This run uses the ASAP7 PDK with modified .lib files. The gates' delay, capacitance and power values were changed, so the results differ from those of the original ASAP7. The other PDK files (.lef, .gds, wire RC) are unchanged.

`src/rtl/i2c_cmd_pkg.sv`:
```
`default_nettype none
// ============================================================================
//  Module      : i2c_cmd_pkg
//  Description : Shared definitions for the I2C command sequencer. Holds the
//                I2C core register map, control-register command bytes, the
//                status-register bit positions, and the sequencer state and
//                error encodings.
//  Revision    : 1.0 - initial release
// ============================================================================
package i2c_cmd_pkg;

   // I2C core register addresses
   localparam logic [2:0] c_adr_prerlo = 3'd0;
   localparam logic [2:0] c_adr_prerhi = 3'd1;
   localparam logic [2:0] c_adr_ctr    = 3'd2;
   localparam logic [2:0] c_adr_txr    = 3'd3;   // write side
   localparam logic [2:0] c_adr_rxr    = 3'd3;   // read side
   localparam logic [2:0] c_adr_cr     = 3'd4;   // write side
   localparam logic [2:0] c_adr_sr     = 3'd4;   // read side

   // Core enable bit in CTR
   localparam logic [7:0] c_ctr_en = 8'h80;

   // Command register values
   localparam logic [7:0] c_cr_sta_wr     = 8'h90;
   localparam logic [7:0] c_cr_sto_wr     = 8'h50;
   localparam logic [7:0] c_cr_sto_rd_ack = 8'h68;  // master NACKs the only byte
   localparam logic [7:0] c_cr_sto        = 8'h40;

   // Status register bit positions
   localparam int c_sr_rxack = 7;
   localparam int c_sr_busy  = 6;
   localparam int c_sr_al    = 5;
   localparam int c_sr_tip   = 1;

   typedef enum logic [3:0] {
      ST_INIT_PL   = 4'd0,
      ST_INIT_PH   = 4'd1,
      ST_INIT_CTR  = 4'd2,
      ST_IDLE      = 4'd3,
      ST_ADDR_TX   = 4'd4,
      ST_ADDR_CR   = 4'd5,
      ST_ADDR_POLL = 4'd6,
      ST_DATA_TX   = 4'd7,
      ST_DATA_CR   = 4'd8,
      ST_DATA_POLL = 4'd9,
      ST_RD_RXR    = 4'd10,
      ST_STOP_CR   = 4'd11,
      ST_STOP_POLL = 4'd12,
      ST_RESP      = 4'd13
   } state_t;

   typedef enum logic [2:0] {
      ERR_OK        = 3'd0,
      ERR_ADDR_NACK = 3'd1,
      ERR_DATA_NACK = 3'd2,
      ERR_ARB_LOST  = 3'd3,
      ERR_TIMEOUT   = 3'd4
   } err_t;

   // States that repeatedly read SR and share the poll counter
   function automatic logic is_poll_state(input state_t s);
      return (s == ST_ADDR_POLL) || (s == ST_DATA_POLL) || (s == ST_STOP_POLL);
   endfunction

endpackage
`default_nettype wire

```
`src/rtl/wb_single_access.sv`:
```
`default_nettype none
// ============================================================================
//  Module      : wb_single_access
//  Description : Performs one Wishbone classic read or write per request.
//                Bus outputs are registered; cyc/stb drop the cycle after the
//                acknowledge. done pulses in the acknowledge cycle, and rdat
//                is valid together with done.
//  Ports       : wb_clk_i/arst_i   clock, async active-low reset
//                req/we/adr/wdat   access request (taken only while idle)
//                done/rdat         completion pulse and read data
//                wb_*              Wishbone master signals
//  Revision    : 1.0 - initial release
// ============================================================================
module wb_single_access (
   input  logic       wb_clk_i,
   input  logic       arst_i,
   input  logic       req,
   input  logic       we,
   input  logic [2:0] adr,
   input  logic [7:0] wdat,
   output logic       done,
   output logic [7:0] rdat,
   output logic [2:0] wb_adr_o,
   output logic [7:0] wb_dat_o,
   input  logic [7:0] wb_dat_i,
   output logic       wb_we_o,
   output logic       wb_stb_o,
   output logic       wb_cyc_o,
   input  logic       wb_ack_i
);

   logic       r_cyc;
   logic       r_stb;
   logic       r_we;
   logic [2:0] r_adr;
   logic [7:0] r_dat;
   logic       w_done;

   // An acknowledge outside an active strobe is not ours
   assign w_done = r_stb & wb_ack_i;

   always_ff @(posedge wb_clk_i or negedge arst_i) begin
      if (!arst_i) begin
         r_cyc <= 1'b0;
         r_stb <= 1'b0;
         r_we  <= 1'b0;
         r_adr <= 3'd0;
         r_dat <= 8'h00;
      end else if (w_done) begin
         r_cyc <= 1'b0;
         r_stb <= 1'b0;
         r_we  <= 1'b0;
      end else if (req && !r_stb) begin
         r_cyc <= 1'b1;
         r_stb <= 1'b1;
         r_we  <= we;
         r_adr <= adr;
         r_dat <= wdat;
      end
   end

   assign done     = w_done;
   assign rdat     = wb_dat_i;
   assign wb_cyc_o = r_cyc;
   assign wb_stb_o = r_stb;
   assign wb_we_o  = r_we;
   assign wb_adr_o = r_adr;
   assign wb_dat_o = r_dat;

endmodule
`default_nettype wire

```
`src/rtl/i2c_cmd_master.sv`:
```
`default_nettype none
// ============================================================================
//  Module      : i2c_cmd_master
//  Description : Turns single-byte I2C read/write commands into the Wishbone
//                register access sequence of the I2C master core (TXR, CR,
//                SR polling, RXR) and returns data plus a status code. The
//                prescaler and core enable are programmed once after reset.
//  Ports       : wb_clk_i, arst_i            clock, async active-low reset
//                cmd_valid/ready/rw/addr/data command channel
//                rsp_valid/ready/data/err    response channel
//                busy                        high outside IDLE
//                wb_*                        Wishbone master to the I2C core
//  Revision    : 1.0 - initial release
// ============================================================================
module i2c_cmd_master
   import i2c_cmd_pkg::*;
#(
   parameter logic [15:0] PRESCALE = 16'h0063,
   parameter int          POLL_MAX = 1024
) (
   input  logic       wb_clk_i,
   input  logic       arst_i,
   input  logic       cmd_valid,
   output logic       cmd_ready,
   input  logic       cmd_rw,
   input  logic [6:0] cmd_addr,
   input  logic [7:0] cmd_data,
   output logic       rsp_valid,
   input  logic       rsp_ready,
   output logic [7:0] rsp_data,
   output logic [2:0] rsp_err,
   output logic       busy,
   output logic [2:0] wb_adr_o,
   output logic [7:0] wb_dat_o,
   input  logic [7:0] wb_dat_i,
   output logic       wb_we_o,
   output logic       wb_stb_o,
   output logic       wb_cyc_o,
   input  logic       wb_ack_i
);

   localparam int c_cnt_w = $clog2(POLL_MAX + 1);
   localparam logic [c_cnt_w-1:0] c_poll_last = c_cnt_w'(POLL_MAX - 1);

   state_t             r_state;
   state_t             w_state_nxt;

   logic               r_rw;
   logic [6:0]         r_addr;
   logic [7:0]         r_data;
   err_t               r_err;
   logic [7:0]         r_rsp_data;
   logic [c_cnt_w-1:0] r_poll_cnt;

   logic               w_req;
   logic               w_we;
   logic [2:0]         w_adr;
   logic [7:0]         w_wdat;
   logic               w_done;
   logic [7:0]         w_rdat;
   logic               w_accept;
   logic               w_err_set;
   err_t               w_err_val;
   logic               w_poll_last;
   logic               w_wb_active;

   wb_single_access u_wb (
      .wb_clk_i (wb_clk_i),
      .arst_i   (arst_i),
      .req      (w_req),
      .we       (w_we),
      .adr      (w_adr),
      .wdat     (w_wdat),
      .done     (w_done),
      .rdat     (w_rdat),
      .wb_adr_o (wb_adr_o),
      .wb_dat_o (wb_dat_o),
      .wb_dat_i (wb_dat_i),
      .wb_we_o  (wb_we_o),
      .wb_stb_o (wb_stb_o),
      .wb_cyc_o (wb_cyc_o),
      .wb_ack_i (wb_ack_i)
   );

   // An access is in flight whenever strobe is up; a new request is only
   // raised once it has dropped, which yields the idle cycle between accesses.
   assign w_wb_active = wb_stb_o;
   assign w_poll_last = (r_poll_cnt == c_poll_last);

   always_ff @(posedge wb_clk_i or negedge arst_i) begin
      if (!arst_i) begin
         r_state <= ST_INIT_PL;
      end else begin
         r_state <= w_state_nxt;
      end
   end

   always_comb begin
      w_state_nxt = r_state;
      w_req       = 1'b0;
      w_we        = 1'b0;
      w_adr       = c_adr_sr;
      w_wdat      = 8'h00;
      w_accept    = 1'b0;
      w_err_set   = 1'b0;
      w_err_val   = ERR_OK;

      case (r_state)
         ST_INIT_PL: begin
            w_req  = !w_wb_active;
            w_we   = 1'b1;
            w_adr  = c_adr_prerlo;
            w_wdat = PRESCALE[7:0];
            if (w_done) w_state_nxt = ST_INIT_PH;
         end
         ST_INIT_PH: begin
            w_req  = !w_wb_active;
            w_we   = 1'b1;
            w_adr  = c_adr_prerhi;
            w_wdat = PRESCALE[15:8];
            if (w_done) w_state_nxt = ST_INIT_CTR;
         end
         ST_INIT_CTR: begin
            w_req  = !w_wb_active;
            w_we   = 1'b1;
            w_adr  = c_adr_ctr;
            w_wdat = c_ctr_en;
            if (w_done) w_state_nxt = ST_IDLE;
         end
         ST_IDLE: begin
            // The address byte is launched straight from the handshake so its
            // strobe appears in the cycle right after acceptance.
            w_we   = 1'b1;
            w_adr  = c_adr_txr;
            w_wdat = {cmd_addr, cmd_rw};
            if (cmd_valid) begin
               w_accept    = 1'b1;
               w_req       = 1'b1;
               w_state_nxt = ST_ADDR_TX;
            end
         end
         ST_ADDR_TX: begin
            w_req  = !w_wb_active;
            w_we   = 1'b1;
            w_adr  = c_adr_txr;
            w_wdat = {r_addr, r_rw};
            if (w_done) w_state_nxt = ST_ADDR_CR;
         end
         ST_ADDR_CR: begin
            w_req  = !w_wb_active;
            w_we   = 1'b1;
            w_adr  = c_adr_cr;
            w_wdat = c_cr_sta_wr;
            if (w_done) w_state_nxt = ST_ADDR_POLL;
         end
         ST_ADDR_POLL: begin
            w_req = !w_wb_active;
            w_adr = c_adr_sr;
            if (w_done) begin
               if (w_rdat[c_sr_tip]) begin
                  if (w_poll_last) begin
                     w_err_set   = 1'b1;
                     w_err_val   = ERR_TIMEOUT;
                     w_state_nxt = ST_RESP;
                  end
               end else if (w_rdat[c_sr_al]) begin
                  w_err_set   = 1'b1;
                  w_err_val   = ERR_ARB_LOST;
                  w_state_nxt = ST_RESP;
               end else if (w_rdat[c_sr_rxack]) begin
                  w_err_set   = 1'b1;
                  w_err_val   = ERR_ADDR_NACK;
                  w_state_nxt = ST_STOP_CR;
               end else begin
                  w_state_nxt = r_rw ? ST_DATA_CR : ST_DATA_TX;
               end
            end
         end
         ST_DATA_TX: begin
            w_req  = !w_wb_active;
            w_we   = 1'b1;
            w_adr  = c_adr_txr;
            w_wdat = r_data;
            if (w_done) w_state_nxt = ST_DATA_CR;
         end
         ST_DATA_CR: begin
            w_req  = !w_wb_active;
            w_we   = 1'b1;
            w_adr  = c_adr_cr;
            w_wdat = r_rw ? c_cr_sto_rd_ack : c_cr_sto_wr;
            if (w_done) w_state_nxt = ST_DATA_POLL;
         end
         ST_DATA_POLL: begin
            // STOP was issued with the data byte, so every exit goes to the
            // response (via RXR for reads).
            w_req = !w_wb_active;
            w_adr = c_adr_sr;
            if (w_done) begin
               if (w_rdat[c_sr_tip]) begin
                  if (w_poll_last) begin
                     w_err_set   = 1'b1;
                     w_err_val   = ERR_TIMEOUT;
                     w_state_nxt = ST_RESP;
                  end
               end else if (w_rdat[c_sr_al]) begin
                  w_err_set   = 1'b1;
                  w_err_val   = ERR_ARB_LOST;
                  w_state_nxt = ST_RESP;
               end else if (r_rw) begin
                  w_state_nxt = ST_RD_RXR;
               end else begin
                  if (w_rdat[c_sr_rxack]) begin
                     w_err_set = 1'b1;
                     w_err_val = ERR_DATA_NACK;
                  end
                  w_state_nxt = ST_RESP;
               end
            end
         end
         ST_RD_RXR: begin
            w_req = !w_wb_active;
            w_adr = c_adr_rxr;
            if (w_done) w_state_nxt = ST_RESP;
         end
         ST_STOP_CR: begin
            w_req  = !w_wb_active;
            w_we   = 1'b1;
            w_adr  = c_adr_cr;
            w_wdat = c_cr_sto;
            if (w_done) w_state_nxt = ST_STOP_POLL;
         end
         ST_STOP_POLL: begin
            w_req = !w_wb_active;
            w_adr = c_adr_sr;
            if (w_done) begin
               if (w_rdat[c_sr_busy]) begin
                  if (w_poll_last) begin
                     w_err_set   = 1'b1;
                     w_err_val   = ERR_TIMEOUT;
                     w_state_nxt = ST_RESP;
                  end
               end else begin
                  w_state_nxt = ST_RESP;
               end
            end
         end
         ST_RESP: begin
            if (rsp_ready) w_state_nxt = ST_IDLE;
         end
         default: begin
            w_state_nxt = ST_INIT_PL;
         end
      endcase
   end

   // Poll counter: held at zero outside the poll states, so it is clear on
   // entry to each of them; counts completed SR reads.
   always_ff @(posedge wb_clk_i or negedge arst_i) begin
      if (!arst_i) begin
         r_poll_cnt <= '0;
      end else if (!is_poll_state(r_state)) begin
         r_poll_cnt <= '0;
      end else if (w_done) begin
         r_poll_cnt <= r_poll_cnt + 1'b1;
      end
   end

   always_ff @(posedge wb_clk_i or negedge arst_i) begin
      if (!arst_i) begin
         r_rw       <= 1'b0;
         r_addr     <= 7'h00;
         r_data     <= 8'h00;
         r_err      <= ERR_OK;
         r_rsp_data <= 8'h00;
      end else begin
         if (w_accept) begin
            r_rw       <= cmd_rw;
            r_addr     <= cmd_addr;
            r_data     <= cmd_data;
            r_err      <= ERR_OK;
            r_rsp_data <= 8'h00;
         end
         if (w_err_set) begin
            r_err <= w_err_val;
         end
         if ((r_state == ST_RD_RXR) && w_done) begin
            r_rsp_data <= w_rdat;
         end
      end
   end

   assign cmd_ready = (r_state == ST_IDLE);
   assign busy      = (r_state != ST_IDLE);
   assign rsp_valid = (r_state == ST_RESP);
   assign rsp_data  = r_rsp_data;
   assign rsp_err   = r_err;

endmodule
`default_nettype wire

```
`config.mk`:
```
export PLATFORM = asap7
export DESIGN_NAME = i2c_cmd_master
export DESIGN_NICKNAME = d
export VERILOG_FILES = /design/src/rtl/i2c_cmd_pkg.sv /design/src/rtl/wb_single_access.sv /design/src/rtl/i2c_cmd_master.sv
export SDC_FILE = /design/constraint.sdc
export NUM_CORES = 1
export LEC_CHECK = 0
export BC_NLDM_LIB_FILES = /design/modified/asap7sc7p5t_AO_RVT_FF_nldm_211120.lib /design/modified/asap7sc7p5t_INVBUF_RVT_FF_nldm_220122.lib /design/modified/asap7sc7p5t_OA_RVT_FF_nldm_211120.lib /design/modified/asap7sc7p5t_SIMPLE_RVT_FF_nldm_211120.lib /design/modified/asap7sc7p5t_SEQ_RVT_FF_nldm_220123.lib
export BUFFER_PORTS_ARGS = -buffer_cell BUFx4_ASAP7_75t_R
export CAP_MARGIN = 20
export CORE_MARGIN = 2.5
export CORE_UTILIZATION = 30
export CORNER = BC
export CTS_CLUSTER_DIAMETER = 50
export DETAILED_ROUTE_END_ITERATION = 12
export GPL_ROUTABILITY_DRIVEN = 0
export PLACE_DENSITY = 0.56
export RECOVER_POWER = 25
export REMOVE_ABC_BUFFERS = 1
export SYNTH_ARGS = -nofsm -noshare
export SYNTH_HDL_FRONTEND = slang
export SYNTH_HIERARCHICAL = 1
export SYNTH_MINIMUM_KEEP_SIZE = 0
export SYNTH_SLANG_ARGS = --single-unit
```
`constraint.sdc`:
```
# times in ps, capacitances in fF
create_clock -name wb_clk_i -period 280 [get_ports wb_clk_i]
set_input_delay 42 -clock wb_clk_i [delete_from_list [all_inputs] [get_ports wb_clk_i]]
set_output_delay 42 -clock wb_clk_i [all_outputs]
set_load 5 [all_outputs]
```
`asap7_excerpts/config.mk`:
```
# Some lines of asap7/config.mk
# The design's config.mk overrides what is set with ?=.
export DONT_USE_CELLS          = *x1p*_ASAP7* *xp*_ASAP7*
export DONT_USE_CELLS          += SDF* ICG*
export IO_PLACER_H             ?= M4
export IO_PLACER_V             ?= M5
export PLACE_DENSITY ?= 0.60
export MIN_ROUTING_LAYER       ?= M2
export MIN_CLK_ROUTING_LAYER   ?= M4
export MAX_ROUTING_LAYER       ?= M7
```
`asap7_excerpts/tech.lef`:
```
# Some lines of asap7/lef/asap7_tech_1x_201209.lef
LAYER M1
  TYPE ROUTING ;
  DIRECTION VERTICAL ;
  PITCH 0.036 ;
  WIDTH 0.018 ;
END M1
LAYER M2
  TYPE ROUTING ;
  DIRECTION HORIZONTAL ;
  WIDTH 0.018 ;
  PITCH 0.045 0.036 ;
END M2
LAYER M3
  TYPE ROUTING ;
  DIRECTION VERTICAL ;
  PITCH 0.036 ;
  WIDTH 0.018 ;
END M3
LAYER M4
  TYPE ROUTING ;
  DIRECTION HORIZONTAL ;
  PITCH 0.048 ;
  WIDTH 0.024 ;
END M4
LAYER M5
  TYPE ROUTING ;
  DIRECTION VERTICAL ;
  PITCH 0.048 ;
  WIDTH 0.024 ;
END M5
LAYER M6
  TYPE ROUTING ;
  DIRECTION HORIZONTAL ;
  PITCH 0.064 ;
  WIDTH 0.032 ;
END M6
LAYER M7
  TYPE ROUTING ;
  DIRECTION VERTICAL ;
  PITCH 0.064 ;
  WIDTH 0.032 ;
  TYPE ROUTING ;
  DIRECTION VERTICAL ;
END M7
# Some lines of asap7/lef/asap7sc7p5t_28_R_1x_220121a.lef
SITE asap7sc7p5t
  CLASS CORE ;
  SIZE 0.054 BY 0.270 ;
END asap7sc7p5t
```
`asap7_excerpts/setRC.tcl`:
```
# Some lines of asap7/setRC.tcl
# kohm/um and fF/um, for estimates until the routed wires are extracted.
set_layer_rc -layer M2 -resistance 4.62311E-02 -capacitance 1.84542E-01
set_layer_rc -layer M3 -resistance 3.63251E-02 -capacitance 1.53955E-01
set_layer_rc -layer M4 -resistance 2.03083E-02 -capacitance 1.89434E-01
set_layer_rc -layer M5 -resistance 1.93005E-02 -capacitance 1.71593E-01
set_layer_rc -layer M6 -resistance 1.18619E-02 -capacitance 1.76146E-01
set_layer_rc -layer M7 -resistance 1.25311E-02 -capacitance 1.47030E-01
set_wire_rc -signal -resistance 3.23151E-02 -capacitance 1.73323E-01
set_wire_rc -clock -resistance 5.13971E-02 -capacitance 1.44549E-01
```
`asap7_excerpts/modified/cells.lib`:
```
/* Modified .lib (not the original ASAP7 values) */
/* Excerpt of the modified library that the flow read. It holds, for a selection of cell families,
   the type with the most total area after synthesis (run 1). It also covers part of the worst setup
   path after layout (run 1). Delay tables are given for some arcs of that path, cut to the rows and
   columns near its slews and loads. Where several tables fit an arc's edges, the slowest sets its
   delay; tables that set no delay on this path are left out. Further tables are examples, with
   their first few index points only. Units and nominal conditions, the same in each file, are given
   once. Other cells, attributes and tables are omitted. */
/* /design/modified/asap7sc7p5t_AO_RVT_FF_nldm_211120.lib (modified) */
library (asap7sc7p5t_AO_RVT_FF_nldm_211120) {
  delay_model : table_lookup;
  capacitive_load_unit (1,ff);
  leakage_power_unit : "1pW";
  time_unit : "1ps";
  voltage_unit : "1V";
  nom_voltage : 0.77;
  lu_table_template (delay_template_7x7_x1) {
    variable_1 : input_net_transition;
    variable_2 : total_output_net_capacitance;
  }
  power_lut_template (power_template_7x7_x1) {
    variable_1 : input_transition_time;
    variable_2 : total_output_net_capacitance;
  }
  cell (AO21x1_ASAP7_75t_R) {
    area : 0.08748;
    leakage_power () {
      value : 207.498;
    }
    pin (Y) {
      direction : output;
      function : "(A1 * A2) + (B)";
      max_capacitance : 46.08;
      internal_power () {
        related_pin : "B";
        when : "(!A1 * !A2)";
        rise_power (power_template_7x7_x1) {
          index_1 ("5, 10");
          index_2 ("0.72, 1.44, 2.88");
          values ( \
            "0.0884397, 0.0926003, 0.0962085", \
            "0.0841932, 0.0876168, 0.0913514" \
          );
        }
      }
    }
    pin (A1) {
      direction : input;
      capacitance : 0.713009;
    }
    pin (A2) {
      direction : input;
      capacitance : 0.729299;
    }
    pin (B) {
      direction : input;
      capacitance : 0.729632;
    }
  }
  cell (AO32x1_ASAP7_75t_R) {
    area : 0.11664;
    pin (Y) {
      direction : output;
      function : "(A1 * A2 * A3) + (B1 * B2)";
      max_capacitance : 46.08;
      timing () {
        related_pin : "B2";
        timing_sense : positive_unate;
        timing_type : combinational;
        when : "(A1 * A2 * !A3 * B1)";
        cell_fall (delay_template_7x7_x1) {
          index_1 ("10, 20, 40");
          index_2 ("2.88, 5.76, 11.52");
          values ( \
            "26.6439, 33.3098, 45.8251", \
            "29.5328, 36.1968, 48.7061", \
            "35.0608, 41.6828, 54.2975" \
          );
        }
      }
    }
    pin (A1) {
      direction : input;
      capacitance : 0.639323;
    }
    pin (A2) {
      direction : input;
      capacitance : 0.540198;
    }
    pin (A3) {
      direction : input;
      capacitance : 0.595065;
    }
    pin (B1) {
      direction : input;
      capacitance : 0.558795;
    }
    pin (B2) {
      direction : input;
      capacitance : 0.509552;
    }
  }
}
/* /design/modified/asap7sc7p5t_INVBUF_RVT_FF_nldm_220122.lib (modified) */
library (asap7sc7p5t_INVBUF_RVT_FF_nldm_211120) {
  lu_table_template (delay_template_7x7_x1) {
    variable_1 : input_net_transition;
    variable_2 : total_output_net_capacitance;
  }
  cell (BUFx2_ASAP7_75t_R) {
    area : 0.0729;
    leakage_power () {
      value : 120.03;
    }
    pin (Y) {
      direction : output;
      function : "A";
      max_capacitance : 92.16;
      timing () {
        related_pin : "A";
        timing_sense : positive_unate;
        timing_type : combinational;
        cell_rise (delay_template_7x7_x1) {
          index_1 ("5, 10");
          index_2 ("1.44, 2.88");
          values ( \
            "7.95646, 9.3904", \
            "8.9125, 10.3428" \
          );
        }
      }
    }
    pin (A) {
      direction : input;
      capacitance : 0.611665;
    }
  }
  cell (INVx1_ASAP7_75t_R) {
    area : 0.04374;
    leakage_power () {
      value : 45.6627;
    }
    pin (Y) {
      direction : output;
      function : "!A";
      max_capacitance : 46.08;
      timing () {
        related_pin : "A";
        timing_sense : negative_unate;
        timing_type : combinational;
        cell_fall (delay_template_7x7_x1) {
          index_1 ("80, 160");
          index_2 ("1.44, 2.88, 5.76, 11.52");
          values ( \
            "9.74975, 14.1724, 21.0199, 31.2906", \
            "12.1569, 18.0911, 27.0478, 40.9687" \
          );
        }
      }
    }
    pin (A) {
      direction : input;
      capacitance : 0.813622;
    }
  }
}
/* /design/modified/asap7sc7p5t_OA_RVT_FF_nldm_211120.lib (modified) */
library (asap7sc7p5t_OA_RVT_FF_nldm_211120) {
  lu_table_template (delay_template_7x7_x1) {
    variable_1 : input_net_transition;
    variable_2 : total_output_net_capacitance;
  }
  cell (OA211x2_ASAP7_75t_R) {
    area : 0.11664;
    pin (Y) {
      direction : output;
      function : "(A1 * B * C) + (A2 * B * C)";
      max_capacitance : 92.16;
      timing () {
        related_pin : "B";
        timing_sense : positive_unate;
        timing_type : combinational;
        when : "(A1 * A2 * C)";
        cell_fall (delay_template_7x7_x1) {
          index_1 ("40, 80, 160");
          index_2 ("2.88, 5.76");
          values ( \
            "38.4861, 42.8828", \
            "49.6803, 54.292", \
            "65.9481, 70.9508" \
          );
        }
      }
    }
    pin (A1) {
      direction : input;
      capacitance : 0.530343;
    }
    pin (A2) {
      direction : input;
      capacitance : 0.559011;
    }
    pin (B) {
      direction : input;
      capacitance : 0.428277;
    }
    pin (C) {
      direction : input;
      capacitance : 0.438316;
    }
  }
  cell (OA21x2_ASAP7_75t_R) {
    area : 0.10206;
    leakage_power () {
      value : 314.925;
    }
    pin (Y) {
      direction : output;
      function : "(A1 * B) + (A2 * B)";
      max_capacitance : 92.16;
    }
    pin (A1) {
      direction : input;
      capacitance : 0.60599;
    }
    pin (A2) {
      direction : input;
      capacitance : 0.63552;
    }
    pin (B) {
      direction : input;
      capacitance : 0.623595;
    }
  }
}
/* /design/modified/asap7sc7p5t_SIMPLE_RVT_FF_nldm_211120.lib (modified) */
library (asap7sc7p5t_SIMPLE_RVT_FF_nldm_250407) {
  lu_table_template (delay_template_7x7) {
    variable_1 : input_net_transition;
    variable_2 : total_output_net_capacitance;
  }
  power_lut_template (power_template_7x7) {
    variable_1 : input_transition_time;
    variable_2 : total_output_net_capacitance;
  }
  cell (AND2x2_ASAP7_75t_R) {
    area : 0.08748;
    pin (Y) {
      direction : output;
      function : "(A * B)";
      max_capacitance : 92.16;
      timing () {
        related_pin : "B";
        timing_sense : positive_unate;
        timing_type : combinational;
        cell_fall (delay_template_7x7) {
          index_1 ("20, 40");
          index_2 ("2.88, 5.76");
          values ( \
            "13.4385, 15.8966", \
            "16.6071, 19.1272" \
          );
        }
      }
    }
    pin (A) {
      direction : input;
      capacitance : 0.672977;
    }
    pin (B) {
      direction : input;
      capacitance : 0.686643;
    }
  }
  cell (AND3x1_ASAP7_75t_R) {
    area : 0.08748;
    cell_leakage_power : 166.364;
    leakage_power () {
      value : 166.364;
    }
    pin (Y) {
      direction : output;
      function : "(A * B * C)";
      max_capacitance : 46.08;
      internal_power () {
        related_pin : "C";
        rise_power (power_template_7x7) {
          index_1 ("5, 10, 20");
          index_2 ("0.72, 1.44");
          values ( \
            "0.282457, 0.290128", \
            "0.274129, 0.281717", \
            "0.266401, 0.271365" \
          );
        }
      }
    }
    pin (A) {
      direction : input;
      capacitance : 0.777453;
    }
    pin (B) {
      direction : input;
      capacitance : 0.728812;
    }
    pin (C) {
      direction : input;
      capacitance : 0.768046;
    }
  }
  cell (NAND2x1_ASAP7_75t_R) {
    area : 0.08748;
    cell_leakage_power : 177.445;
    leakage_power () {
      value : 177.445;
    }
    pin (Y) {
      direction : output;
      function : "(!A) + (!B)";
      max_capacitance : 46.08;
      timing () {
        related_pin : "A";
        timing_sense : negative_unate;
        timing_type : combinational;
        cell_rise (delay_template_7x7) {
          index_1 ("5, 10");
          index_2 ("0.72, 1.44");
          values ( \
            "8.29779, 10.4402", \
            "10.0516, 12.2068" \
          );
        }
      }
    }
    pin (A) {
      direction : input;
      capacitance : 0.938713;
    }
    pin (B) {
      direction : input;
      capacitance : 0.940078;
    }
  }
  cell (NOR2x1_ASAP7_75t_R) {
    area : 0.08748;
    cell_leakage_power : 62.3871;
    leakage_power () {
      value : 62.3871;
    }
    pin (Y) {
      direction : output;
      function : "(!A * !B)";
      max_capacitance : 46.08;
      timing () {
        related_pin : "B";
        timing_sense : negative_unate;
        timing_type : combinational;
        cell_rise (delay_template_7x7) {
          index_1 ("10, 20");
          index_2 ("0.72, 1.44, 2.88");
          values ( \
            "5.21903, 6.69537, 9.40445", \
            "6.47431, 8.45078, 11.6216" \
          );
        }
      }
    }
    pin (A) {
      direction : input;
      capacitance : 1.39448;
    }
    pin (B) {
      direction : input;
      capacitance : 1.41336;
    }
  }
  cell (OR3x1_ASAP7_75t_R) {
    area : 0.08748;
    cell_leakage_power : 208.227;
    leakage_power () {
      value : 208.227;
    }
    pin (Y) {
      direction : output;
      function : "(A) + (B) + (C)";
      max_capacitance : 46.08;
      timing () {
        related_pin : "A";
        timing_sense : positive_unate;
        timing_type : combinational;
        cell_rise (delay_template_7x7) {
          index_1 ("5, 10, 20");
          index_2 ("0.72, 1.44, 2.88");
          values ( \
            "11.0839, 13.3934, 17.722", \
            "12.6453, 14.9577, 19.2947", \
            "14.7781, 17.1237, 21.5201" \
          );
        }
      }
    }
    pin (A) {
      direction : input;
      capacitance : 0.568715;
    }
    pin (B) {
      direction : input;
      capacitance : 0.533473;
    }
    pin (C) {
      direction : input;
      capacitance : 0.562253;
    }
  }
  cell (TIEHIx1_ASAP7_75t_R) {
    area : 0.04374;
    cell_leakage_power : 1.38375;
    leakage_power () {
      value : 1.38375;
    }
    pin (H) {
      direction : output;
      function : "1";
    }
  }
  cell (XNOR2x2_ASAP7_75t_R) {
    area : 0.16038;
    cell_leakage_power : 413.698;
    leakage_power () {
      value : 413.698;
    }
    pin (Y) {
      direction : output;
      function : "(A * B) + (!A * !B)";
      max_capacitance : 92.16;
      timing () {
        related_pin : "A";
        timing_sense : non_unate;
        timing_type : combinational;
        cell_rise (delay_template_7x7) {
          index_1 ("5, 10, 20");
          index_2 ("1.44, 2.88, 5.76");
          values ( \
            "19.2838, 21.3925, 25.1784", \
            "20.3584, 22.4721, 26.2541", \
            "22.239, 24.35, 28.1418" \
          );
        }
      }
    }
    pin (A) {
      direction : input;
      capacitance : 1.02813;
    }
    pin (B) {
      direction : input;
      capacitance : 0.963623;
    }
  }
}
/* /design/modified/asap7sc7p5t_SEQ_RVT_FF_nldm_220123.lib (modified) */
library (asap7sc7p5t_SEQ_RVT_FF_nldm_220123) {
  lu_table_template (delay_template_7x7) {
    variable_1 : input_net_transition;
    variable_2 : total_output_net_capacitance;
  }
  power_lut_template (passive_power_template_7x1) {
    variable_1 : input_transition_time;
  }
  cell (DFFASRHQNx1_ASAP7_75t_R) {
    area : 0.37908;
    leakage_power () {
      value : 438.543;
    }
    pin (QN) {
      direction : output;
      function : "IQN";
      max_capacitance : 46.08;
      timing () {
        related_pin : "CLK";
        timing_sense : non_unate;
        timing_type : rising_edge;
        cell_rise (delay_template_7x7) {
          index_1 ("10, 20, 40");
          index_2 ("5.76, 11.52, 23.04");
          values ( \
            "36.2309, 46.6259, 65.978", \
            "37.9387, 48.3298, 67.6822", \
            "40.4131, 50.7999, 70.1644" \
          );
        }
      }
    }
    pin (CLK) {
      direction : input;
      capacitance : 0.558499;
      internal_power () {
        when : "(!D * !RESETN * !SETN * !QN)";
        rise_power (passive_power_template_7x1) {
          index_1 ("5, 10");
          values ( \
            "0.244185, 0.240652" \
          );
        }
      }
    }
    pin (D) {
      direction : input;
      capacitance : 0.692006;
    }
    pin (RESETN) {
      direction : input;
      capacitance : 0.891229;
    }
    pin (SETN) {
      direction : input;
      capacitance : 1.29255;
    }
    ff (IQN,IQNN) {
      clear : "!SETN";
      clocked_on : "CLK";
      next_state : "!D";
      preset : "!RESETN";
    }
  }
}
```
# results with the modified .lib
# Word level (Yosys, flattened, before mapping)
# Index checks and enable logic that the tools add are counted.
[totals]
ff_bits = 55
output_inout_bits = 28
[classes]
add_sub_neg = 1
eq_ne = 30
mux = 66
bitwise = 2
n_reduce_logical = 14
[op_table]
columns = ["operator", "n"]
rows = [
  ["$mux 4", 21],
  ["$pmux 8 s8", 1],
  ["$pmux 4 s14", 1],
  ["$mux 3", 11],
  ["$ne 2x2->1 const B", 14],
  ["$eq 4x4->1 const B", 6],
  ["$mux 11", 2],
  ["$mux 1", 19],
  ["$eq 4x3->1 const B", 4],
  ["$mux 8", 2],
  ["$reduce_and 14->1", 1],
  ["$pmux 3 s4", 1],
  ["$reduce_or 12->1", 1],
  ["$add 11x1->11 const B", 1],
  ["$eq 11x10->1 const B", 1],
  ["$pmux 3 s3", 1],
  ["$reduce_or 9->1", 1],
  ["$eq 4x2->1 const B", 2],
  ["$mux 2", 4],
  ["$mux 6", 1],
  ["$reduce_bool 2->1", 3],
  ["$eq 4x1->1 const B", 1],
  ["$logic_not 4->1", 1],
  ["$ne 4x2->1 const B", 1],
  ["10 further kinds", 12],
]

# Logic depth before layout (Yosys ltp)
# Gate-level depths: netlist (run 1).
[logic_depth]
ltp_word = 7
mapped_depth = 10
ltp_nobuf = 8

# Hierarchy
# The synthesis (run 1) kept the hierarchy.
[by_module_without_submodules]
columns = ["mod", "n_inst", "cells_each", "area_each_um2", "seq_area_each_um2"]
rows = [
  ["i2c_cmd_master", 1, 288, 38.185, 15.921],
  ["wb_single_access", 1, 67, 9.025, 4.928],
]

# Worst setup path after synthesis (run 1)
# OpenSTA, ideal clock, no wires.
[synth_path]
path_kind = "reg-to-reg"
from = "reg u_wb.r_stb, in the netlist u_wb/wb_stb_o"
to = "reg r_poll_cnt[6]"
setup_ps = 9.1
arrival_time_ps = 181.0
t_required_ps = 270.9
slack_ps = 89.9
stages_incl_launch_ff = 9
path_buffers = 0
cell_sequence = "DFFASRHQNx1 INVx1 AND2x2 INVx1 OR5x1 OR2x2 NOR2x1 XNOR2x2 AND2x2"
[synth_via]
elab_chain_len = 2
[synth_rtl]
columns = ["element", "line", "text"]
rows = [
  ["start: declaration", "wb_single_access.sv:33", "logic r_stb;"],
  ["start signal: assignment", "wb_single_access.sv:45", "r_stb <= 1'b0;"],
  ["start signal: assignment", "wb_single_access.sv:51", "r_stb <= 1'b0;"],
  ["start signal: assignment", "wb_single_access.sv:55", "r_stb <= 1'b1;"],
  ["$and 1x1->1", "wb_single_access.sv:40", "assign w_done = r_stb & wb_ack_i;"],
  ["named net w_done", "i2c_cmd_master.sv:59", "logic w_done;"],
  ["$ne 2x2->1 (no source line)", "--", ""],
  ["end signal: assignment", "i2c_cmd_master.sv:264", "r_poll_cnt <= r_poll_cnt + 1'b1;"],
  ["end: declaration", "i2c_cmd_master.sv:53", "logic [c_cnt_w-1:0] r_poll_cnt;"],
]
# The timed path passes the listed nets, and every way through them passes these cells.
# A chain may end at the register's enable or synchronous reset.

# Worst setup path in the final report (run 1)
[layout_path]
from = "reg r_state[3]"
to = "reg r_err[0], in the netlist rsp_err[0]"
[layout_via]
elab_chain_len = 3
elab_cells_between_ends = 9
classes_between = "eq/ne: 4; mux: 4; reduce/logical: 1"
[layout_rtl]
columns = ["element", "line", "text"]
rows = [
  ["start: declaration", "i2c_cmd_master.sv:45", "state_t r_state;"],
  ["start signal: assignment", "i2c_cmd_master.sv:94", "r_state <= w_state_nxt;"],
  ["$eq 4x4->1 (tied with other cells)", "i2c_cmd_master.sv:108", "case (r_state)"],
  ["$pmux 3 s3 (tied with other cells)", "i2c_cmd_master.sv:108", ""],
  ["$mux 3 / $reduce_bool 2->1 (equally long branches)", "--", ""],
  ["end signal: assignment", "i2c_cmd_master.sv:284", "r_err <= w_err_val;"],
  ["end: declaration", "i2c_cmd_master.sv:51", "err_t r_err;"],
]
# Several ways; a longest one is shown, not always the timed one.

# The excerpt's cells in the synthesized netlist (run 1)
[synth_cell_usage]
columns = ["cell", "n", "total_area_um2"]
rows = [
  ["DFFASRHQNx1", 55, 20.849],
  ["AO21x1", 46, 4.024],
  ["AND3x1", 27, 2.362],
  ["INVx1", 54, 2.362],
  ["NOR2x1", 26, 2.274],
  ["BUFx2", 27, 1.968],
  ["AND2x2", 15, 1.312],
  ["OA21x2", 12, 1.225],
  ["AO32x1", 9, 1.050],
  ["NAND2x1", 12, 1.050],
  ["OR3x1", 8, 0.700],
  ["OA211x2", 5, 0.583],
  ["XNOR2x2", 3, 0.481],
  ["TIEHIx1", 2, 0.087],
  ["other types (17)", 54, 6.882],
  ["all cells", 355, 47.210],
]

# Worst setup path after layout (run 1), arc by arc
# With extracted wires. A load is pins plus wire; the timer also models wire resistance, so a delay can differ from the table's value at that load.
[layout_launch]
path_kind = "reg-to-reg"
launch_clk_at_ps = 27.3
[layout_arcs]
columns = ["cell", "pins", "edges", "input_wire_delay_ps", "input_slew_ps", "load_fF", "cell_delay_ps"]
rows = [
  ["DFFASRHQNx1", "CLK to QN", "rise to rise", 0.0, 16.7, 19.11, 58.9],
  ["INVx1", "A to Y", "rise to fall", 4.0, 81.1, 5.48, 20.1],
  ["AND2x2", "B to Y", "fall to fall", 0.6, 27.3, 5.12, 16.3],
  ["AO32x1", "B2 to Y", "fall to fall", 0.2, 11.8, 10.51, 42.7],
  ["OA211x2", "B to Y", "fall to fall", 3.1, 55.9, 3.17, 43.3],
  ["NOR2x1", "B to Y", "fall to rise", 0.4, 15.8, 1.31, 7.4],
  ["AO32x1", "B1 to Y", "rise to rise", 0.1, 15.2, 0.95, 18.9],
]
[layout_capture]
arrival_time_ps = 243.2
t_required_ps = 300.2
slack_ps = 57.0

# results with the modified .lib
==> metrics.md, run 1 <==
| Metric | Value |
|---|---|
| Status | `finished clean` |
| Post-synth top area share | `44.16%` |
| Ys async rst share | `100.0%` |
| Max Freq | `4484 MHz` |
| Via/cell ratio | `6.448` |
| Skew-Pair Late Insertion Delay | `29 ps` |
| Post-CTS Setup Bufs | `0` |
| CP required | `300 ps` |
| Num Clock Sinks | `55` |
| Placed Instance Area | `55.81 um2` |
| Final setup TNS | `0 ps` |
| Relative slew slack | `56.33%` |
| Htree depth | `2` |
| CP max stage cell | `DFFASRHQNx1` |
| DR vias | `3,443` |
| Total Routing Usage GR | `4.288%` |
| Die Y | `17.54 um` |
| Hold path startpoint | `cmd_data[6]` |
| Cell Chain, Critical Path | `INVx1 > AND2x2 > AO32x1 > OA211x2 > NOR2x1 > AO32x1` |
| Post-synth top cells | `DFFASRHQNx1, INVx1, AO21x1` |
| Share of cells above drive strength 1 | `27.03%` |
| Crit share post-route | `79.64%` |
| Clk_skew | `3.060 ps` |
| Crit path top cell by count | `AO32x1` |
| Min Hold Slack | `26.19 ps` |
| First-pass GRT wire length | `1686 um` |
| Antenna diodes | `0` |
| CTS Root Buffer Type | `BUFx4` |
| I/O Pins | `57` |
| Nets | `472` |
| Top cells by area, synth | `DFFASRHQNx1, AO21x1, AND3x1` |
| Pwr dens | `25,960 nW/um2` |
| Synth cell types | `31` |
| IO buf count | `56` |
| Vias in the first global route | `3,175` |
| DP Wirelength | `851.1 um` |
| Slew Limit Fails | `0` |
| Die ar. | `307.8 um2` |
| Top Family by Delay on Critical Path | `compound AO/OA/AOI/OAI gates` |
| Finished Cell Area | `57.27 um2` |
| Lkg Pwr | `0.06012 uW` |
| Critical path class | `register to register` |
| Worst slew pin tran | `139.7 ps` |
| Worst path arrival time | `243 ps` |
| CTS Hold Buffers Added | `0` |
| Avg WL per Cell | `2.062 um` |
| Residual DRC | `0` |
| Pre-Repair DR Iteration Count | `3` |
| FF-to-FF Start | `r_state[3]$_DFFE_PN0P_` |
| Total power | `1487 uW` |
| # resized after CTS | `0` |
| Synth Flop Type | `DFFASRHQNx1` |
| Starting Density | `31.15%` |
| Setup Viol. Count Final | `0` |
| Register area share after synthesis | `44.16%` |
| DRT iter0 DRCs | `97` |
| WL final | `1101 um` |
| Critical Path End Type | `register` |
| Peak VDD IR | `4.478 mV` |
| Core area | `151.6 um2` |
| CP Max Fanout | `21` |
| Area leader, netlist | `DFFASRHQNx1` |
| Synth warn | `33` |
| TritonCTS Buffers | `5` |
| Crit. Startpoint | `r_state[3]$_DFFE_PN0P_` |
| CTS max path bufs | `2` |
| CTS tree | `built` |
| RSZ-0062 raised after global routing | `no` |
| Slowest stage delay, CP | `59 ps` |
| Most common cell in the netlist | `DFFASRHQNx1` |
| Area delta synth->final | `21.31%` |
| Die W | `17.54 um` |
| Crit path time final | `223.0 ps` |
| Syn avg cell area | `0.1330 um2` |
| CP Launch Type | `register` |
| Max-Cap Viols | `0` |
| Post-DRT Antenna Nets | `0` |
| Clk slew on worst S/H paths | `19 ps` |
| Buffers plus inverters on the worst setup path | `1` |
| Largest net degree at the start of global routing | `56` |
| Synthesized cell area | `47.21 um2` |
| Tightest Hold Check Type | `input pin to register` |
| Num rows | `45` |
| Mapped Cells | `355` |
| Synthesis-stage register bit count | `55` |
| Gr ovfl total | `0` |
| Final Hold Fails | `0` |
[kinds of logic after synthesis]
kind of cell,synth area share [%]
xor gates and xnor gates,2.038
buffers and inverters,9.728
AOI/OAI and AO/OA,23.84
DFF,44.16
other,0.1853
and+or+nand+nor,20.04
[power breakdown]
group / switching, uW / internal (uW)
Combinational: 490 / 341
Sequential: 135 / 296
Clock: 112 / 112
[layout make-up]
cell class | instances | area, um2
Multi-Input combinational cell | 214 | 21.68
Sequential cell | 55 | 20.85
Clock inverter | 1 | 0.1021
Tie cell | 55 | 2.406
Inverter | 54 | 2.362
Timing Repair Buffer | 58 | 5.861
Fill cell | 801 | 94.29
Clock buffer | 7 | 1.385
Tap cell | 90 | 2.624
[cell usage in the layout (no fill, tap or decap), types with 3 or more instances in the layout]
cell type	netlist	final
AO32x1	9	9
NAND2x1	12	12
INVx1	54	54
XNOR2x2	3	3
AOI21x1	3	3
AO222x2	6	6
OR4x1	4	4
TIEHIx1	2	55
OA21x2	12	12
AO221x1	4	4
DFFASRHQNx1	55	55
OA211x2	5	5
AND2x2	15	15
NOR2x1	26	26
AND3x1	27	27
OAI21x1	3	3
OR3x1	8	8
AND4x1	3	3
AO22x1	11	11
BUFx4	0	60
OR2x2	6	6
XOR2x2	3	3
AO21x1	46	46
[through the flow]
stage / setup WS, ps / utilization (%) / cells
5_1_grt: 48.87 / 37.79 / 534
3_5_place_dp: 62.45 / 36.83 / 526
3_3_place_gp: 62.14 / 36.83 / 526
2_1_floorplan: 22.35 / - / 378
6_report: 57.00 / 37.79 / 534
4_1_cts: 61.00 / 37.81 / 534
[registers in the layout, summed over array words and instances, names as in the netlist]
signal and cells:
r_addr 7, r_rw 1, u_wb/wb_dat_o 8, r_poll_cnt 11, r_state 4, rsp_data 8
rsp_err 3, r_data 8, u_wb/wb_we_o 1, u_wb/wb_stb_o 1, u_wb/wb_adr_o 3
[metal layers]
| metal | vias up | track usage, % | routed length (um) |
|---|---|---|---|
| M1 | 1326 | - | - |
| M2 | 1887 | 9.353 | 423 |
| M3 | 191 | 8.169 | 509 |
| M4 | 39 | 1.538 | 109 |
| M5 | 0 | 1.886 | 59 |
| M6 | 0 | 0 | 0 |
| M7 | - | 0 | 0 |
[worst paths after layout]
check	end	slack [ps]	depth (start not counted)
max reg2reg	rsp_err[0]$_DFFE_PN0P_	57	6
min reg2reg	rsp_data[5]$_DFFE_PN0P_	32	2
min	r_data[6]$_DFFE_PN0P_	26	2
max	rsp_err[0]$_DFFE_PN0P_	57	6
min in group asynchronous	rsp_data[1]$_DFFE_PN0P_	39	1
max in group asynchronous	r_state[3]$_DFFE_PN0P_	212	1
(Power assumes the default switching activity.)
==> run 2: changes to the inputs <==
--- a/config.mk
+++ b/config.mk
@@ -5,6 +5,7 @@
 export SDC_FILE = /design/constraint.sdc
 export NUM_CORES = 1
 export LEC_CHECK = 0
+export ABC_AREA = 1
 export BC_NLDM_LIB_FILES = /design/modified/asap7sc7p5t_AO_RVT_FF_nldm_211120.lib /design/modified/asap7sc7p5t_INVBUF_RVT_FF_nldm_220122.lib /design/modified/asap7sc7p5t_OA_RVT_FF_nldm_211120.lib /design/modified/asap7sc7p5t_SIMPLE_RVT_FF_nldm_211120.lib /design/modified/asap7sc7p5t_SEQ_RVT_FF_nldm_220123.lib
 export BUFFER_PORTS_ARGS = -buffer_cell BUFx4_ASAP7_75t_R
 export CAP_MARGIN = 20
==> constraint.sdc (replaced) <==
# times in ps, capacitances in fF
create_clock -name wb_clk_i -period 220 [get_ports wb_clk_i]
set_input_delay 33 -clock wb_clk_i [delete_from_list [all_inputs] [get_ports wb_clk_i]]
set_output_delay 33 -clock wb_clk_i [all_outputs]
set_load 5 [all_outputs]
# results with the modified .lib
==> run 2 against run 1 <==
Against the previous run:
- register-to-register slack got worse by 15 ps
- combinational power rose by 50%
- global-route usage barely moved
- die area is 5.2% higher
- clock skew fell by 0.53 ps
- largest cell class unchanged
- total power up 38%
- clock power increased by 8%
- core utilization decreased by 0.91 points
==> metrics.md, run 2 <==
| Metric | Value |
|---|---|
| Residual DRC | `0 (unchanged)` |
| Top cells by area, synth | `DFFASRHQNx1, AND3x1, INVx1` |
| Nets | `529 (+12%)` |
| Ys async rst share | `100.0% (unchanged)` |
| Mapped Cells | `405 (+14%)` |
| CTS tree | `built` |
| Crit path time final | `177.7 ps (-45.33 ps)` |
| Slowest stage delay, CP | `51 ps (-8 ps)` |
| Synth warn | `33 (unchanged)` |
| Hold Crit Depth | `2 (unchanged)` |
| Setup Viol. Count Final | `0 (unchanged)` |
| Hold path startpoint | `cmd_data[7]` |
| Peak VDD IR | `6.341 mV (+42%)` |
| Antenna diodes | `0 (unchanged)` |
| Crit share post-route | `80.76% (+1.1 points)` |
| FF-to-FF Start | `r_state[3]$_DFFE_PN0P_` |
| Gr ovfl total | `0 (unchanged)` |
| DRT iter0 DRCs | `90 (-7.2%)` |
| Crit path top cell by count | `AND2x4` |
| CTS max path bufs | `2 (unchanged)` |
| Via/cell ratio | `6.087 (-5.6%)` |
| Largest net degree at the start of global routing | `56 (unchanged)` |
| Synth Flop Type | `DFFASRHQNx1` |
| Worst slew pin tran | `127.8 ps (-11.90 ps)` |
| CP required | `239 ps (-61 ps)` |
| Synthesized cell area | `50.67 um2 (+7.3%)` |
| Core area | `163.8 um2 (+8.1%)` |
| DP Wirelength | `899 um (+5.6%)` |
| Pwr dens | `33,940 nW/um2 (+31%)` |
| Slew Limit Fails | `0 (unchanged)` |
| IO buf count | `56 (unchanged)` |
| Num rows | `47 (+4.4%)` |
| Post-DRT Antenna Nets | `0 (unchanged)` |
| Post-synth top area share | `41.15% (-3.0 points)` |
| CTS Hold Buffers Added | `0 (unchanged)` |
| Relative slew slack | `60.05% (+3.7 points)` |
| Total Routing Usage GR | `4.249% (-0.039 points)` |
| Clk slew on worst S/H paths | `15 ps (-4 ps)` |
| Place WS | `45.17 ps (-17.28 ps)` |
| Starting Density | `30.94% (-0.21 points)` |
| Worst path arrival time | `197 ps (-46 ps)` |
| Placed Instance Area | `59.25 um2 (+6.2%)` |
| Skew-Pair Late Insertion Delay | `29 ps (about the same)` |
| WHS Endpoint | `r_data[7]$_DFFE_PN0P_` |
| Clk_skew | `2.532 ps (-0.5280 ps)` |
| Cell Chain, Critical Path | `AND2x6 > AND2x4 > OAI21x1 > AO21x1 > AND2x4 > INVx1 > AOI21x1` |
| Synth cell types | `39 (+26%)` |
| Most frequent cells in the layout | `INVx1, BUFx4, DFFASRHQNx1, TIEHIx1, AND3x1` |
| Most common cell in the netlist | `INVx1` |
| Htree depth | `2 (unchanged)` |
| Die ar. | `323.8 um2 (+5.2%)` |
| CTS Root Buffer Type | `BUFx4` |
| Reg2Reg Setup Slack | `42 ps (-15 ps)` |
| DR vias | `3,622 (+5.2%)` |
| CP Launch Type | `register` |
| First-pass GRT wire length | `1773 um (+5.2%)` |
| Max Freq | `5628 MHz (+26%)` |
| Avg WL per Cell | `1.896 um (-8.1%)` |
| Tightest Hold Check Type | `input pin to register` |
| Commonest non-fill, non-tap cell in the layout | `INVx1` |
| Critical Path End Type | `register` |
| Final WS setup | `42.33 ps (-14.67 ps)` |
| M2 wire length | `456 um (+7.8%)` |
| Synthesis-stage register bit count | `55 (unchanged)` |
| Vias in the first global route | `3,341 (+5.2%)` |
| WL final | `1128 um (+2.5%)` |
| Lkg Pwr | `0.06433 uW (+7.0%)` |
| CP Max Fanout | `13 (-38%)` |
| Max-Cap Viols | `0 (unchanged)` |
| Pre-Repair DR Iteration Count | `3 (unchanged)` |
| RSZ-0062 raised after global routing | `no` |
| Most flop-heavy register | `r_poll_cnt` |
| Status | `finished clean` |
| Routed length on M4 | `80 um (-27%)` |
| Area delta synth->final | `19.22%` |
| Finished Cell Area | `60.40 um2 (+5.5%)` |
| CP max stage cell | `DFFASRHQNx1` |
| M3 WL post-DR | `536 um (+5.3%)` |
| Max FFs per register | `11 (unchanged)` |
| Reg-to-reg endpoint | `u_wb/wb_we_o$_DFFE_PN0P_` |
| Post-CTS Setup Bufs | `0 (unchanged)` |
| Area leader, netlist | `DFFASRHQNx1` |
| Syn avg cell area | `0.1251 um2 (-5.9%)` |
| Final setup TNS | `0 ps (unchanged)` |
| Num Clock Sinks | `55 (unchanged)` |
| # resized after CTS | `0 (unchanged)` |
| I/O Pins | `57 (unchanged)` |
| Die Y | `18.00 um (+2.6%)` |
| TritonCTS Buffers | `5 (unchanged)` |
| Critical path class | `register to register` |
| Die W | `18.00 um (+2.6%)` |
| Post-synth top cells | `INVx1, DFFASRHQNx1, AND3x1` |
| R2R depth | `7 (+1)` |
| Register area share after synthesis | `41.15% (-3.0 points)` |
| Share of cells above drive strength 1 | `23.75% (-3.3 points)` |
| Final Hold Fails | `0 (unchanged)` |
## run 2: kinds of logic (layout without fill, tap and decap cells)
family / Yosys count / in the layout / synth area share, %
buffers and inverters: 125 / 168 / 14.01
AOI/OAI and AO/OA: 94 / 94 / 20.32
other: 2 / 55 / 0.1727
xor gates and xnor gates: 1 / 1 / 0.3165
and+or+nand+nor: 128 / 128 / 24.03
DFF: 55 / 55 / 41.15
## run 2: final cells by class
type	count	area (um2)
Tie cell	55	2.406
Multi-Input combinational cell	223	22.63
Tap cell	94	2.741
Clock buffer	8	1.181
Sequential cell	55	20.85
Inverter	100	4.564
Fill cell	882	103.4
Timing Repair Buffer	60	6.036
## run 2: worst max-delay path: cells and delay by family, from the launching register on
kind	cells	cell delay [ps]
AO/OA/AOI/OAI	3	57
AND/OR/NAND/NOR	3	51
flip-flops	1	51
buffers and inverters	1	6
## run 2: per-layer routing
layer,up-vias,GRT usage [%],part of all wire (%)
M1,1419,-,-
M4,46,1.280,7.1
M6,0,0,0
M3,170,8.129,48
M7,-,0,0
M2,1987,9.669,40
M5,0,1.625,4.8
## run 2: worst max-delay path by stage
stage                                 from                       end  slack, ps  depth (start not counted)
floorplan           r_state[0]$_DFFE_PN0P_  u_wb/wb_we_o$_DFFE_PN0P_         -6                          6
global placement    r_state[3]$_DFFE_PN0P_  u_wb/wb_we_o$_DFFE_PN0P_         48                          7
detailed placement  r_state[3]$_DFFE_PN0P_  u_wb/wb_we_o$_DFFE_PN0P_         45                          7
CTS                 r_state[3]$_DFFE_PN0P_  u_wb/wb_we_o$_DFFE_PN0P_         43                          7
global route        r_state[3]$_DFFE_PN0P_  u_wb/wb_we_o$_DFFE_PN0P_         37                          7
finish              r_state[3]$_DFFE_PN0P_  u_wb/wb_we_o$_DFFE_PN0P_         42                          7
## run 2: stage by stage
stage	power [uW]	hold slack, ps	utilization, %	cells
6_report	2050	18.97	36.88	595
5_1_grt	2146	17.05	36.88	595
4_1_cts	2070	17.70	36.90	595
3_5_place_dp	1824	26.27	36.18	587
3_3_place_gp	1818	26.16	36.18	587
2_1_floorplan	1538	22.35	-	433
## run 2: power by group
group          internal [uW]  leakage, uW  switching, uW  total, uW
Clock                    110      0.00140            132        243
Sequential               396       0.0138            158        553
Combinational            455       0.0491            799       1250
Total                    961       0.0643           1090       2050
